The PDK used here is ASAP7 with modified .lib files: the timing, capacitance and power values were changed, while the .lef, .gds and wire RC files are unchanged. All results below are for the modified .lib, and differ from what the original PDK gives.

==> src/rtl/r4_twiddle_sched.sv <==
// r4_twiddle_sched: twiddle ROM address, bypass and valid-delay scheduler for one radix-4 MDC stage
module r4_twiddle_sched #(
    parameter int N        = 64,
    parameter int L        = 64,
    parameter int MULT_LAT = 3,
    parameter int AW       = $clog2(N)
) (
    input  logic          clk,
    input  logic          rst_n,
    input  logic          start,
    input  logic          flush,
    input  logic          in_valid,
    output logic          rom_en,
    output logic [AW-1:0] tw_addr1,
    output logic [AW-1:0] tw_addr2,
    output logic [AW-1:0] tw_addr3,
    output logic [3:0]    bypass,
    output logic          out_valid,
    output logic          frame_done,
    output logic          busy
);
    localparam int D  = 1 + MULT_LAT;
    localparam int CW = (L > 4) ? $clog2(L / 4) : 1;
    localparam logic [CW-1:0] NLAST = CW'(L / 4 - 1);
    localparam logic [AW-1:0] S1 = AW'(N / L);
    localparam logic [AW-1:0] S2 = AW'(2 * (N / L));
    localparam logic [AW-1:0] S3 = AW'(3 * (N / L));

    typedef enum logic [1:0] {IDLE, RUN, DRAIN} state_t;

    state_t        state_q, state_d;
    logic [CW-1:0] n_q;
    logic [AW-1:0] acc1_q, acc2_q, acc3_q;
    logic [3:0]    bypass_q;
    logic          frame_done_q;
    logic [D-1:0]  dl_q, dl_d;
    logic          accept, last;

    assign accept     = in_valid & (state_q == RUN);
    assign last       = n_q == NLAST;
    assign dl_d       = {dl_q[D-2:0], accept};
    assign rom_en     = accept;
    assign tw_addr1   = acc1_q;
    assign tw_addr2   = acc2_q;
    assign tw_addr3   = acc3_q;
    assign bypass     = bypass_q;
    assign out_valid  = dl_q[D-1];
    assign frame_done = frame_done_q;
    assign busy       = state_q != IDLE;

    // Next state: drain ends once nothing remains in flight after this edge
    always_comb begin
        state_d = state_q;
        case (state_q)
            IDLE:    state_d = start ? RUN : IDLE;
            RUN:     state_d = flush ? DRAIN : RUN;
            DRAIN:   state_d = (dl_d == '0) ? IDLE : DRAIN;
            default: state_d = IDLE;
        endcase
    end

    // State, sample counter, per-lane accumulators, bypass flags and valid pipeline
    always_ff @(posedge clk or negedge rst_n) begin
        if (!rst_n) begin
            state_q      <= IDLE;
            n_q          <= '0;
            acc1_q       <= '0;
            acc2_q       <= '0;
            acc3_q       <= '0;
            bypass_q     <= 4'b0001;
            frame_done_q <= 1'b0;
            dl_q         <= '0;
        end else begin
            state_q      <= state_d;
            dl_q         <= dl_d;
            frame_done_q <= accept & last;
            if (state_q == IDLE && start) begin
                n_q    <= '0;
                acc1_q <= '0;
                acc2_q <= '0;
                acc3_q <= '0;
            end else if (accept) begin
                n_q    <= last ? '0 : n_q + CW'(1);
                acc1_q <= last ? '0 : acc1_q + S1;
                acc2_q <= last ? '0 : acc2_q + S2;
                acc3_q <= last ? '0 : acc3_q + S3;
            end
            if (accept)
                bypass_q <= {acc3_q == '0, acc2_q == '0, acc1_q == '0, 1'b1};
        end
    end
endmodule

==> config.mk <==
export PLATFORM = asap7
export DESIGN_NAME = r4_twiddle_sched
export DESIGN_NICKNAME = d
export VERILOG_FILES = /design/src/rtl/r4_twiddle_sched.sv
export SDC_FILE = /design/constraint.sdc
export NUM_CORES = 1
export LEC_CHECK = 0
export ABC_AREA = 1
export BUFFER_PORTS_ARGS = -buffer_cell BUFx2_ASAP7_75t_R
export CAP_MARGIN = 20
export CORE_ASPECT_RATIO = 1.25
export CORE_UTILIZATION = 45
export CORNER = WC
export CTS_CLUSTER_DIAMETER = 8
export DETAILED_ROUTE_END_ITERATION = 7
export GPL_TIMING_DRIVEN = 0
export PLACE_DENSITY = 0.68
export SLEW_MARGIN = 20
export SYNTH_ARGS = -nofsm -noshare
export SYNTH_HDL_FRONTEND = slang
export SYNTH_SLANG_ARGS = --single-unit
export WC_NLDM_LIB_FILES = /design/modified/asap7sc7p5t_AO_RVT_SS_nldm_211120.lib /design/modified/asap7sc7p5t_INVBUF_RVT_SS_nldm_220122.lib /design/modified/asap7sc7p5t_OA_RVT_SS_nldm_211120.lib /design/modified/asap7sc7p5t_SIMPLE_RVT_SS_nldm_211120.lib /design/modified/asap7sc7p5t_SEQ_RVT_SS_nldm_220123.lib
==> constraint.sdc <==
# times in ps, capacitances in fF
create_clock -name clk -period 990 [get_ports clk]
set_input_delay 49.5 -clock clk [delete_from_list [all_inputs] [get_ports clk]]
set_output_delay 49.5 -clock clk [all_outputs]
set_load 3 [all_outputs]
==> asap7_excerpts/config.mk <==
# From asap7/config.mk (excerpt)
# A value set with ?= is a default, which the design's own settings replace.
export DONT_USE_CELLS          = *x1p*_ASAP7* *xp*_ASAP7*
export DONT_USE_CELLS          += SDF* ICG*
export IO_PLACER_H             ?= M4
export IO_PLACER_V             ?= M5
export PLACE_DENSITY ?= 0.60
export MIN_ROUTING_LAYER       ?= M2
export MIN_CLK_ROUTING_LAYER   ?= M4
export MAX_ROUTING_LAYER       ?= M7
==> asap7_excerpts/tech.lef <==
# From asap7/lef/asap7_tech_1x_201209.lef (excerpt)
LAYER M1
  TYPE ROUTING ;
  DIRECTION VERTICAL ;
  PITCH 0.036 ;
  WIDTH 0.018 ;
END M1
LAYER M2
  TYPE ROUTING ;
  DIRECTION HORIZONTAL ;
  WIDTH 0.018 ;
  PITCH 0.045 0.036 ;
END M2
LAYER M3
  TYPE ROUTING ;
  DIRECTION VERTICAL ;
  PITCH 0.036 ;
  WIDTH 0.018 ;
END M3
LAYER M4
  TYPE ROUTING ;
  DIRECTION HORIZONTAL ;
  PITCH 0.048 ;
  WIDTH 0.024 ;
END M4
LAYER M5
  TYPE ROUTING ;
  DIRECTION VERTICAL ;
  PITCH 0.048 ;
  WIDTH 0.024 ;
END M5
LAYER M6
  TYPE ROUTING ;
  DIRECTION HORIZONTAL ;
  PITCH 0.064 ;
  WIDTH 0.032 ;
END M6
LAYER M7
  TYPE ROUTING ;
  DIRECTION VERTICAL ;
  PITCH 0.064 ;
  WIDTH 0.032 ;
  TYPE ROUTING ;
  DIRECTION VERTICAL ;
END M7
# From asap7/lef/asap7sc7p5t_28_R_1x_220121a.lef (excerpt)
SITE asap7sc7p5t
  CLASS CORE ;
  SIZE 0.054 BY 0.270 ;
END asap7sc7p5t
==> asap7_excerpts/setRC.tcl <==
# From asap7/setRC.tcl (excerpt)
# Resistance in kohm and capacitance in fF, per um of wire. Final timing uses extracted values instead.
set_layer_rc -layer M2 -resistance 4.62311E-02 -capacitance 1.84542E-01
set_layer_rc -layer M3 -resistance 3.63251E-02 -capacitance 1.53955E-01
set_layer_rc -layer M4 -resistance 2.03083E-02 -capacitance 1.89434E-01
set_layer_rc -layer M5 -resistance 1.93005E-02 -capacitance 1.71593E-01
set_layer_rc -layer M6 -resistance 1.18619E-02 -capacitance 1.76146E-01
set_layer_rc -layer M7 -resistance 1.25311E-02 -capacitance 1.47030E-01
set_wire_rc -signal -resistance 3.23151E-02 -capacitance 1.73323E-01
set_wire_rc -clock -resistance 5.13971E-02 -capacitance 1.44549E-01
==> asap7_excerpts/modified/cells.lib <==
/* modified .lib (not the original values) */
/* An excerpt, not the whole library; the values are the modified ones that the flow read. It holds,
   for a selection of cell families, the type with the most total area after synthesis. Some cells
   of the worst setup path after synthesis are included. Some of that path's arcs have their delay
   table, with only the index points near the path's slews and loads. The other tables are samples,
   cut to their first index points. All files have the units and conditions of the first. Everything
   else is left out. */
/* /design/modified/asap7sc7p5t_AO_RVT_SS_nldm_211120.lib (modified) */
library (asap7sc7p5t_AO_RVT_SS_nldm_211120) {
  delay_model : table_lookup;
  capacitive_load_unit (1,ff);
  leakage_power_unit : "1pW";
  time_unit : "1ps";
  voltage_unit : "1V";
  nom_voltage : 0.63;
  lu_table_template (delay_template_7x7_x1) {
    variable_1 : input_net_transition;
    variable_2 : total_output_net_capacitance;
  }
  power_lut_template (power_template_7x7_x1) {
    variable_1 : input_transition_time;
    variable_2 : total_output_net_capacitance;
  }
  cell (AOI21x1_ASAP7_75t_R) {
    area : 0.11664;
    leakage_power () {
      value : 723.508;
    }
    pin (Y) {
      direction : output;
      function : "(!A1 * !B) + (!A2 * !B)";
      timing () {
        related_pin : "A1";
        timing_sense : negative_unate;
        timing_type : combinational;
        cell_rise (delay_template_7x7_x1) {
          index_1 ("5, 10, 20");
          index_2 ("0.36, 0.72, 1.44");
          values ( \
            "12.8876, 15.5179, 20.5823", \
            "14.1597, 16.8092, 21.9469", \
            "16.5672, 19.346, 24.5108" \
          );
        }
      }
      internal_power () {
        related_pin : "B";
        when : "(!A1 * !A2)";
        rise_power (power_template_7x7_x1) {
          index_1 ("5, 10, 20");
          index_2 ("0.36, 0.72, 1.44");
          values ( \
            "0.309004, 0.312788, 0.316468", \
            "0.303679, 0.305685, 0.310894", \
            "0.297533, 0.299508, 0.301809" \
          );
        }
      }
    }
    pin (A1) {
      direction : input;
      capacitance : 0.782382;
    }
    pin (A2) {
      direction : input;
      capacitance : 0.672868;
    }
    pin (B) {
      direction : input;
      capacitance : 0.810426;
    }
  }
}
/* /design/modified/asap7sc7p5t_INVBUF_RVT_SS_nldm_220122.lib (modified) */
library (asap7sc7p5t_INVBUF_RVT_SS_nldm_211120) {
  lu_table_template (delay_template_7x7_x1) {
    variable_1 : input_net_transition;
    variable_2 : total_output_net_capacitance;
  }
  cell (BUFx12f_ASAP7_75t_R) {
    area : 0.26244;
    leakage_power () {
      value : 4752.47;
    }
    pin (Y) {
      direction : output;
      function : "A";
      timing () {
        related_pin : "A";
        timing_sense : positive_unate;
        timing_type : combinational;
        cell_fall (delay_template_7x7_x1) {
          index_1 ("10, 20, 40");
          index_2 ("5.76, 11.52");
          values ( \
            "42.8376, 48.6679", \
            "48.8196, 54.6674", \
            "60.3207, 66.3027" \
          );
        }
      }
    }
    pin (A) {
      direction : input;
      capacitance : 1.61008;
    }
  }
  cell (INVx1_ASAP7_75t_R) {
    area : 0.04374;
    leakage_power () {
      value : 466.724;
    }
    pin (Y) {
      direction : output;
      function : "!A";
      timing () {
        related_pin : "A";
        timing_sense : negative_unate;
        timing_type : combinational;
        cell_rise (delay_template_7x7_x1) {
          index_1 ("40, 80");
          index_2 ("1.44, 2.88, 5.76, 11.52");
          values ( \
            "29.5088, 40.5964, 60.8815, 101.219", \
            "39.6017, 54.9164, 77.5924, 118.055" \
          );
        }
      }
    }
    pin (A) {
      direction : input;
      capacitance : 0.520889;
    }
  }
}
/* /design/modified/asap7sc7p5t_OA_RVT_SS_nldm_211120.lib (modified) */
library (asap7sc7p5t_OA_RVT_SS_nldm_211120) {
  lu_table_template (delay_template_7x7_x1) {
    variable_1 : input_net_transition;
    variable_2 : total_output_net_capacitance;
  }
  cell (OAI21x1_ASAP7_75t_R) {
    area : 0.11664;
    leakage_power () {
      value : 1584.64;
    }
    pin (Y) {
      direction : output;
      function : "(!A1 * !A2) + (!B)";
      timing () {
        related_pin : "A1";
        timing_sense : negative_unate;
        timing_type : combinational;
        cell_rise (delay_template_7x7_x1) {
          index_1 ("5, 10");
          index_2 ("0.72, 1.44");
          values ( \
            "23.726, 31.0676", \
            "25.941, 33.2477" \
          );
        }
      }
    }
    pin (A1) {
      direction : input;
      capacitance : 0.915134;
    }
    pin (A2) {
      direction : input;
      capacitance : 0.778187;
    }
    pin (B) {
      direction : input;
      capacitance : 1.03913;
    }
  }
}
/* /design/modified/asap7sc7p5t_SIMPLE_RVT_SS_nldm_211120.lib (modified) */
library (asap7sc7p5t_SIMPLE_RVT_SS_nldm_211120) {
  lu_table_template (delay_template_7x7_x1) {
    variable_1 : input_net_transition;
    variable_2 : total_output_net_capacitance;
  }
  power_lut_template (power_template_7x7_x1) {
    variable_1 : input_transition_time;
    variable_2 : total_output_net_capacitance;
  }
  cell (AND3x1_ASAP7_75t_R) {
    area : 0.08748;
    leakage_power () {
      value : 934.836;
    }
    pin (Y) {
      direction : output;
      function : "(A * B * C)";
      timing () {
        related_pin : "A";
        timing_sense : positive_unate;
        timing_type : combinational;
        cell_rise (delay_template_7x7_x1) {
          index_1 ("5, 10, 20");
          index_2 ("0.72, 1.44, 2.88");
          values ( \
            "28.8031, 34.0428, 43.1329", \
            "29.8903, 35.0991, 44.2152", \
            "32.3825, 37.6066, 46.7163" \
          );
        }
      }
    }
    pin (A) {
      direction : input;
      capacitance : 0.416988;
    }
    pin (B) {
      direction : input;
      capacitance : 0.388461;
    }
    pin (C) {
      direction : input;
      capacitance : 0.387861;
    }
  }
  cell (NAND2x1_ASAP7_75t_R) {
    area : 0.08748;
    leakage_power () {
      value : 469.154;
    }
    pin (Y) {
      direction : output;
      function : "(!A) + (!B)";
      timing () {
        related_pin : "B";
        timing_sense : negative_unate;
        timing_type : combinational;
        cell_fall (delay_template_7x7_x1) {
          index_1 ("40, 80");
          index_2 ("0.72, 1.44, 2.88");
          values ( \
            "18.3271, 23.5668, 31.8155", \
            "23.46, 30.6477, 42.0538" \
          );
        }
      }
    }
    pin (A) {
      direction : input;
      capacitance : 0.739919;
    }
    pin (B) {
      direction : input;
      capacitance : 0.739555;
    }
  }
  cell (NOR2x1_ASAP7_75t_R) {
    area : 0.08748;
    leakage_power () {
      value : 595.113;
    }
    pin (Y) {
      direction : output;
      function : "(!A * !B)";
      timing () {
        related_pin : "B";
        timing_sense : negative_unate;
        timing_type : combinational;
        cell_fall (delay_template_7x7_x1) {
          index_1 ("20, 40");
          index_2 ("0.72, 1.44, 2.88");
          values ( \
            "13.6042, 16.9673, 23.2393", \
            "18.126, 22.7055, 29.8581" \
          );
        }
      }
      internal_power () {
        related_pin : "B";
        rise_power (power_template_7x7_x1) {
          index_1 ("5, 10");
          index_2 ("0.72, 1.44, 2.88");
          values ( \
            "0.168319, 0.170769, 0.172114", \
            "0.163806, 0.166745, 0.169203" \
          );
        }
      }
    }
    pin (A) {
      direction : input;
      capacitance : 0.761566;
    }
    pin (B) {
      direction : input;
      capacitance : 0.77408;
    }
  }
  cell (OR3x1_ASAP7_75t_R) {
    area : 0.08748;
    leakage_power () {
      value : 492.713;
    }
    pin (Y) {
      direction : output;
      function : "(A) + (B) + (C)";
      timing () {
        related_pin : "A";
        timing_sense : positive_unate;
        timing_type : combinational;
        cell_rise (delay_template_7x7_x1) {
          index_1 ("5, 10");
          index_2 ("0.72, 1.44");
          values ( \
            "25.2185, 31.6073", \
            "27.5048, 33.9249" \
          );
        }
      }
    }
    pin (A) {
      direction : input;
      capacitance : 0.455819;
    }
    pin (B) {
      direction : input;
      capacitance : 0.424049;
    }
    pin (C) {
      direction : input;
      capacitance : 0.424482;
    }
  }
  cell (TIEHIx1_ASAP7_75t_R) {
    area : 0.04374;
    leakage_power () {
      value : 0.789964;
    }
    pin (H) {
      direction : output;
      function : "1";
    }
  }
  cell (XOR2x2_ASAP7_75t_R) {
    area : 0.16038;
    leakage_power () {
      value : 1415.36;
    }
    pin (Y) {
      direction : output;
      function : "(A * !B) + (!A * B)";
      timing () {
        related_pin : "A";
        timing_sense : positive_unate;
        timing_type : combinational;
        when : "!B";
        cell_rise (delay_template_7x7_x1) {
          index_1 ("5, 10");
          index_2 ("1.44, 2.88");
          values ( \
            "51.8346, 61.4154", \
            "54.1202, 63.6805" \
          );
        }
      }
    }
    pin (A) {
      direction : input;
      capacitance : 0.677804;
    }
    pin (B) {
      direction : input;
      capacitance : 0.720925;
    }
  }
}
/* /design/modified/asap7sc7p5t_SEQ_RVT_SS_nldm_220123.lib (modified) */
library (asap7sc7p5t_SEQ_RVT_SS_nldm_220123) {
  lu_table_template (delay_template_7x7) {
    variable_1 : input_net_transition;
    variable_2 : total_output_net_capacitance;
  }
  power_lut_template (passive_power_template_7x1) {
    variable_1 : input_transition_time;
  }
  cell (DFFASRHQNx1_ASAP7_75t_R) {
    area : 0.37908;
    leakage_power () {
      value : 2042.24;
    }
    pin (QN) {
      direction : output;
      function : "IQN";
      timing () {
        related_pin : "CLK";
        timing_sense : non_unate;
        timing_type : rising_edge;
        cell_fall (delay_template_7x7) {
          index_1 ("5, 10");
          index_2 ("1.44, 2.88");
          values ( \
            "97.7713, 113.244", \
            "99.7912, 115.268" \
          );
        }
      }
    }
    pin (CLK) {
      direction : input;
      capacitance : 0.355865;
      internal_power () {
        when : "(!D * !RESETN * !SETN * !QN)";
        rise_power (passive_power_template_7x1) {
          index_1 ("5, 10, 20");
          values ( \
            "0.197409, 0.195947, 0.193632" \
          );
        }
      }
    }
    pin (D) {
      direction : input;
      capacitance : 0.432805;
    }
    pin (RESETN) {
      direction : input;
      capacitance : 0.5773;
    }
    pin (SETN) {
      direction : input;
      capacitance : 0.841656;
    }
    ff (IQN,IQNN) {
      clear : "!SETN";
      clocked_on : "CLK";
      next_state : "!D";
      preset : "!RESETN";
    }
  }
}
Results with the modified .lib:
The excerpt's cells in the synthesized netlist
Instances and area: DFFASRHQNx1 (count 31, area 11.751 µm²); NOR2x1 (count 40, area 3.499 µm²); AOI21x1 (count 18, area 2.100 µm²); NAND2x1 (count 22, area 1.925 µm²); INVx1 (count 42, area 1.837 µm²); AND3x1 (count 6, area 0.525 µm²); BUFx12f (count 2, area 0.525 µm²); XOR2x2 (count 3, area 0.481 µm²); OAI21x1 (count 1, area 0.117 µm²); OR3x1 (count 1, area 0.087 µm²); TIEHIx1 (count 1, area 0.044 µm²); other types (16) (count 51, area 6.299 µm²); total (count 218, area 29.189 µm²).

Worst setup path after synthesis, arc by arc
No wires, ideal clock.

Path kind: reg-to-reg. Clock arrival at the launching flip-flop: 0.0 ps.

Arcs: DFFASRHQNx1 (arc CLK->QN, edge in and out rise->fall, slew at the input 0.0 ps, output load 1.60 fF, arc delay 97.4 ps); INVx1 (arc A->Y, edge in and out fall->rise, slew at the input 50.7 ps, output load 3.90 fF, arc delay 51.8 ps); NAND2x1 (arc B->Y, edge in and out rise->fall, slew at the input 71.7 ps, output load 2.34 fF, arc delay 35.9 ps); NOR2x2 (arc B->Y, edge in and out fall->rise, slew at the input 41.7 ps, output load 8.89 fF, arc delay 42.0 ps); NOR2x2 (arc B->Y, edge in and out rise->fall, slew at the input 64.1 ps, output load 2.37 fF, arc delay 25.8 ps); BUFx12f (arc A->Y, edge in and out fall->fall, slew at the input 25.3 ps, output load 10.73 fF, arc delay 56.9 ps); NOR2x2 (arc B->Y, edge in and out fall->rise, slew at the input 29.2 ps, output load 1.67 fF, arc delay 17.1 ps); NOR2x1 (arc B->Y, edge in and out rise->fall, slew at the input 21.3 ps, output load 1.47 fF, arc delay 17.5 ps); NOR2x2 (arc A->Y, edge in and out fall->rise, slew at the input 34.4 ps, output load 0.43 fF, arc delay 15.1 ps).

Data arrival time: 359.5 ps. Required time: 952.3 ps. Slack: 592.8 ps.

Results with the modified .lib:
==> impl_metrics.yaml <==
placed_design:
  globalplace.congestion: 0.525
  detailed_place_hpwl_um: 349
  port-buffer-count: 28
clocking:
  cts_tree: "done"
  root_buffer: "BUFx2_ASAP7_75t_R"
  clk_pin_slew_worst_setup_hold_paths_ps: 67
  clock_sink_count: 31
  cts.path.max_buffers: 2
  cts-htree-levels: 2
  tritoncts.num_buffers: 5
  postCtsHoldBufs: 7
  insertion_delay_ps: 123
  postCtsSetupRepairBufs: 0
  number_of_cells_upsized_or_downsized_after_cts: 0
synthesis:
  avgSynthCellArea_um2: 0.134
  synth-seq-cells: 31
  ys_top_cells_by_area: "DFFASRHQNx1_ASAP7_75t_R 40%, NOR2x1_ASAP7_75t_R 12%, AOI21x1_ASAP7_75t_R 7.2%"
  ys_warn_count: 1
  syn_inst: 218
  synth_largest_area_cell: "DFFASRHQNx1_ASAP7_75t_R"
  seq_area_frac_synth: 0.403
  synthFlopType: "DFFASRHQNx1_ASAP7_75t_R"
  synth_area_um2: 29.2
  post_synth_num_cell_types: 27
  synth-async-reset-ratio: 1.00
  leading_post_synthesis_cells_by_instance_count: "42 x INVx1_ASAP7_75t_R, 40 x NOR2x1_ASAP7_75t_R, 31 x DFFASRHQNx1_ASAP7_75t_R"
  yosysMostFrequentCell: "INVx1_ASAP7_75t_R"
  area_share_of_the_largest_cell_type_after_synthesis: 0.403
routing:
  drt-pass1-iter-count: 4
  detail_route.wl_per_cell_um: 1.34
  viasPerCell: 5.08
  final_antenna_net_count: 0
  drt-total-wl_um: 479
  initialDrtViolationCount: 40
  drc: 0
  dr_total_vias: 1820
timing:
  worstMarginPinSlew_ps: 153
  timing.setup.tns_ps: 0
  finalSetupViolCount: 0
  grt_setup_unrepaired: "false"
  fin_skew_ps: 10.8
  max-slew-margin-rel: 0.521
  finalHoldViolCount: 0
  finalCriticalPeriod_ps: 516
  fmax_mhz: 1940
  report.final.slew_viol_count: 0
  timing.final.crit_share: 0.521
  holdWs_ps: 11.1
finish:
  final_layout_size_suffix_gt1_frac: 0.274
  final_net_count: 296
  layout-area-overhead-vs-synth_pct: 22.3
  antenna_cells: 0
die:
  floorplan.core_area_um2: 63.5
  io-pin-count: 31
  chip_height_um: 11.0
  initial_utilization: 0.460
  std_cell_rows: 33
  dieWidth_um: 9.20
  die_footprint_um2: 101
grt:
  number_of_global_route_vias_before_repair: 1780
  grt_pass1_wl_um: 798
  track_usage: 0.0622
  pin_count_of_the_biggest_net_entering_global_routing: 23
  gr-total-overflow: 0
run:
  maxCapViolCount: 0
power:
  power_density_cells_mw_per_mm2: 4290
  worst_ir_drop_vdd_mv: 0.918
  cellLeakagePower_uw: 0.164
critical_path:
  worst-path-max-fanout: 9
  crit_path_start_kind: "flip-flop"
  cp_endpoint_kind: "primary output"
  crit_type: "flip-flop to primary output"
  arrival_ps: 466
  worst_ep_required_time_ps: 941
worst_hold_path:
  hp-class: "input port to flip-flop"
status:
  status: "finished, final reports clean"
stage by stage:
stage	util	cells	area, um^2	setup slack, ps	total power [uW]
finish	0.562	358	35.7	474	153
global placement	0.543	343	34.5	576	137
global route	0.562	358	35.7	445	161
detailed placement	0.544	343	34.5	573	137
CTS	0.562	358	35.7	468	155
floorplan	-	249	30.5	593	122
layout make-up:
cell class	instances	area [um^2]
Timing Repair Buffer	35	2.57
Tie cell	33	1.44
Sequential cell	31	11.8
Buffer	13	1.59
Clock buffer	8	0.671
Tap cell	66	1.92
Fill cell	399	27.8
Inverter	46	2.08
Multi-Input combinational cell	126	13.7
cells by family (layout without fill, tap and decap cells):
kind of cell / after synthesis / after routing / share of synthesized area
AO/OA/AOI/OAI: 23 / 23 / 0.0879
XOR/XNOR: 4 / 4 / 0.0220
AND/OR/NAND/NOR: 99 / 99 / 0.359
buffers and inverters: 59 / 102 / 0.126
flip-flops: 31 / 31 / 0.403
other: 2 / 33 / 0.00300
layer usage:
layer / global-route usage / part of all wire / routed length [um] / vias up
M1: - / - / - / 750
M2: 0.131 / 0.40 / 190 / 981
M3: 0.134 / 0.51 / 244 / 68
M4: 0.0163 / 0.056 / 27 / 21
M5: 0.0212 / 0.033 / 16 / 0
M6: 0 / 0 / 0 / 0
M7: 0 / 0 / 0 / -
registers in the layout, indices dropped and copies added (netlist names):
register    flops
state_q         2
dl_q            4
tw_addr2        5
n_q             4
tw_addr1        6
tw_addr3        6
bypass          3
frame_done      1
final timing paths:
kind	start	end	slack, ps	depth (start not counted)
setup / recovery	state_q[0]	rom_en	474	4
hold / removal	start	tw_addr1[3]	11	6
setup reg to reg	state_q[0]	tw_addr1[4]	561	8
hold reg to reg	dl_q[2]	dl_q[3]	67	1
max in group asynchronous	rst_n	dl_q[2]	786	4
min in group asynchronous	rst_n	bypass[2]	28	3
report_power, final:
| part | total, uW | internal [uW] | leakage, uW | switching [uW] |
|---|---|---|---|---|
| sequential | 40.2 | 33.4 | 0.0321 | 6.81 |
| combinational | 96.2 | 49.3 | 0.128 | 46.7 |
| clock | 16.7 | 8.34 | 0.00396 | 8.32 |
| total | 153 | 91.1 | 0.164 | 61.9 |
cells in the final DEF (no fill, tap or decap):
master	n
NAND3x1_ASAP7_75t_R	5
NAND2x2_ASAP7_75t_R	2
NOR3x1_ASAP7_75t_R	8
INVx3_ASAP7_75t_R	1
BUFx12f_ASAP7_75t_R	2
BUFx3_ASAP7_75t_R	1
BUFx4f_ASAP7_75t_R	3
AND3x1_ASAP7_75t_R	6
BUFx2_ASAP7_75t_R	47
INVx2_ASAP7_75t_R	3
BUFx6f_ASAP7_75t_R	3
XNOR2x2_ASAP7_75t_R	1
AND2x4_ASAP7_75t_R	1
AOI21x1_ASAP7_75t_R	18
NAND2x1_ASAP7_75t_R	22
NOR2x1_ASAP7_75t_R	40
NOR2x2_ASAP7_75t_R	8
XOR2x2_ASAP7_75t_R	3
INVx1_ASAP7_75t_R	42
TIEHIx1_ASAP7_75t_R	32
AO21x1_ASAP7_75t_R	4
DFFASRHQNx1_ASAP7_75t_R	31
AND2x2_ASAP7_75t_R	4
OR3x1_ASAP7_75t_R	1
OAI21x1_ASAP7_75t_R	1
NAND3x2_ASAP7_75t_R	1
AND4x1_ASAP7_75t_R	1
TIELOx1_ASAP7_75t_R	1
worst max-delay path, cell delays in order, from the launching register on:
cell and delay (ps):
DFFASRHQNx1_ASAP7_75t_R 123, INVx1_ASAP7_75t_R 56, NAND2x1_ASAP7_75t_R 39, NOR2x2_ASAP7_75t_R 42, BUFx2_ASAP7_75t_R 83
(Power assumes the default switching activity.)
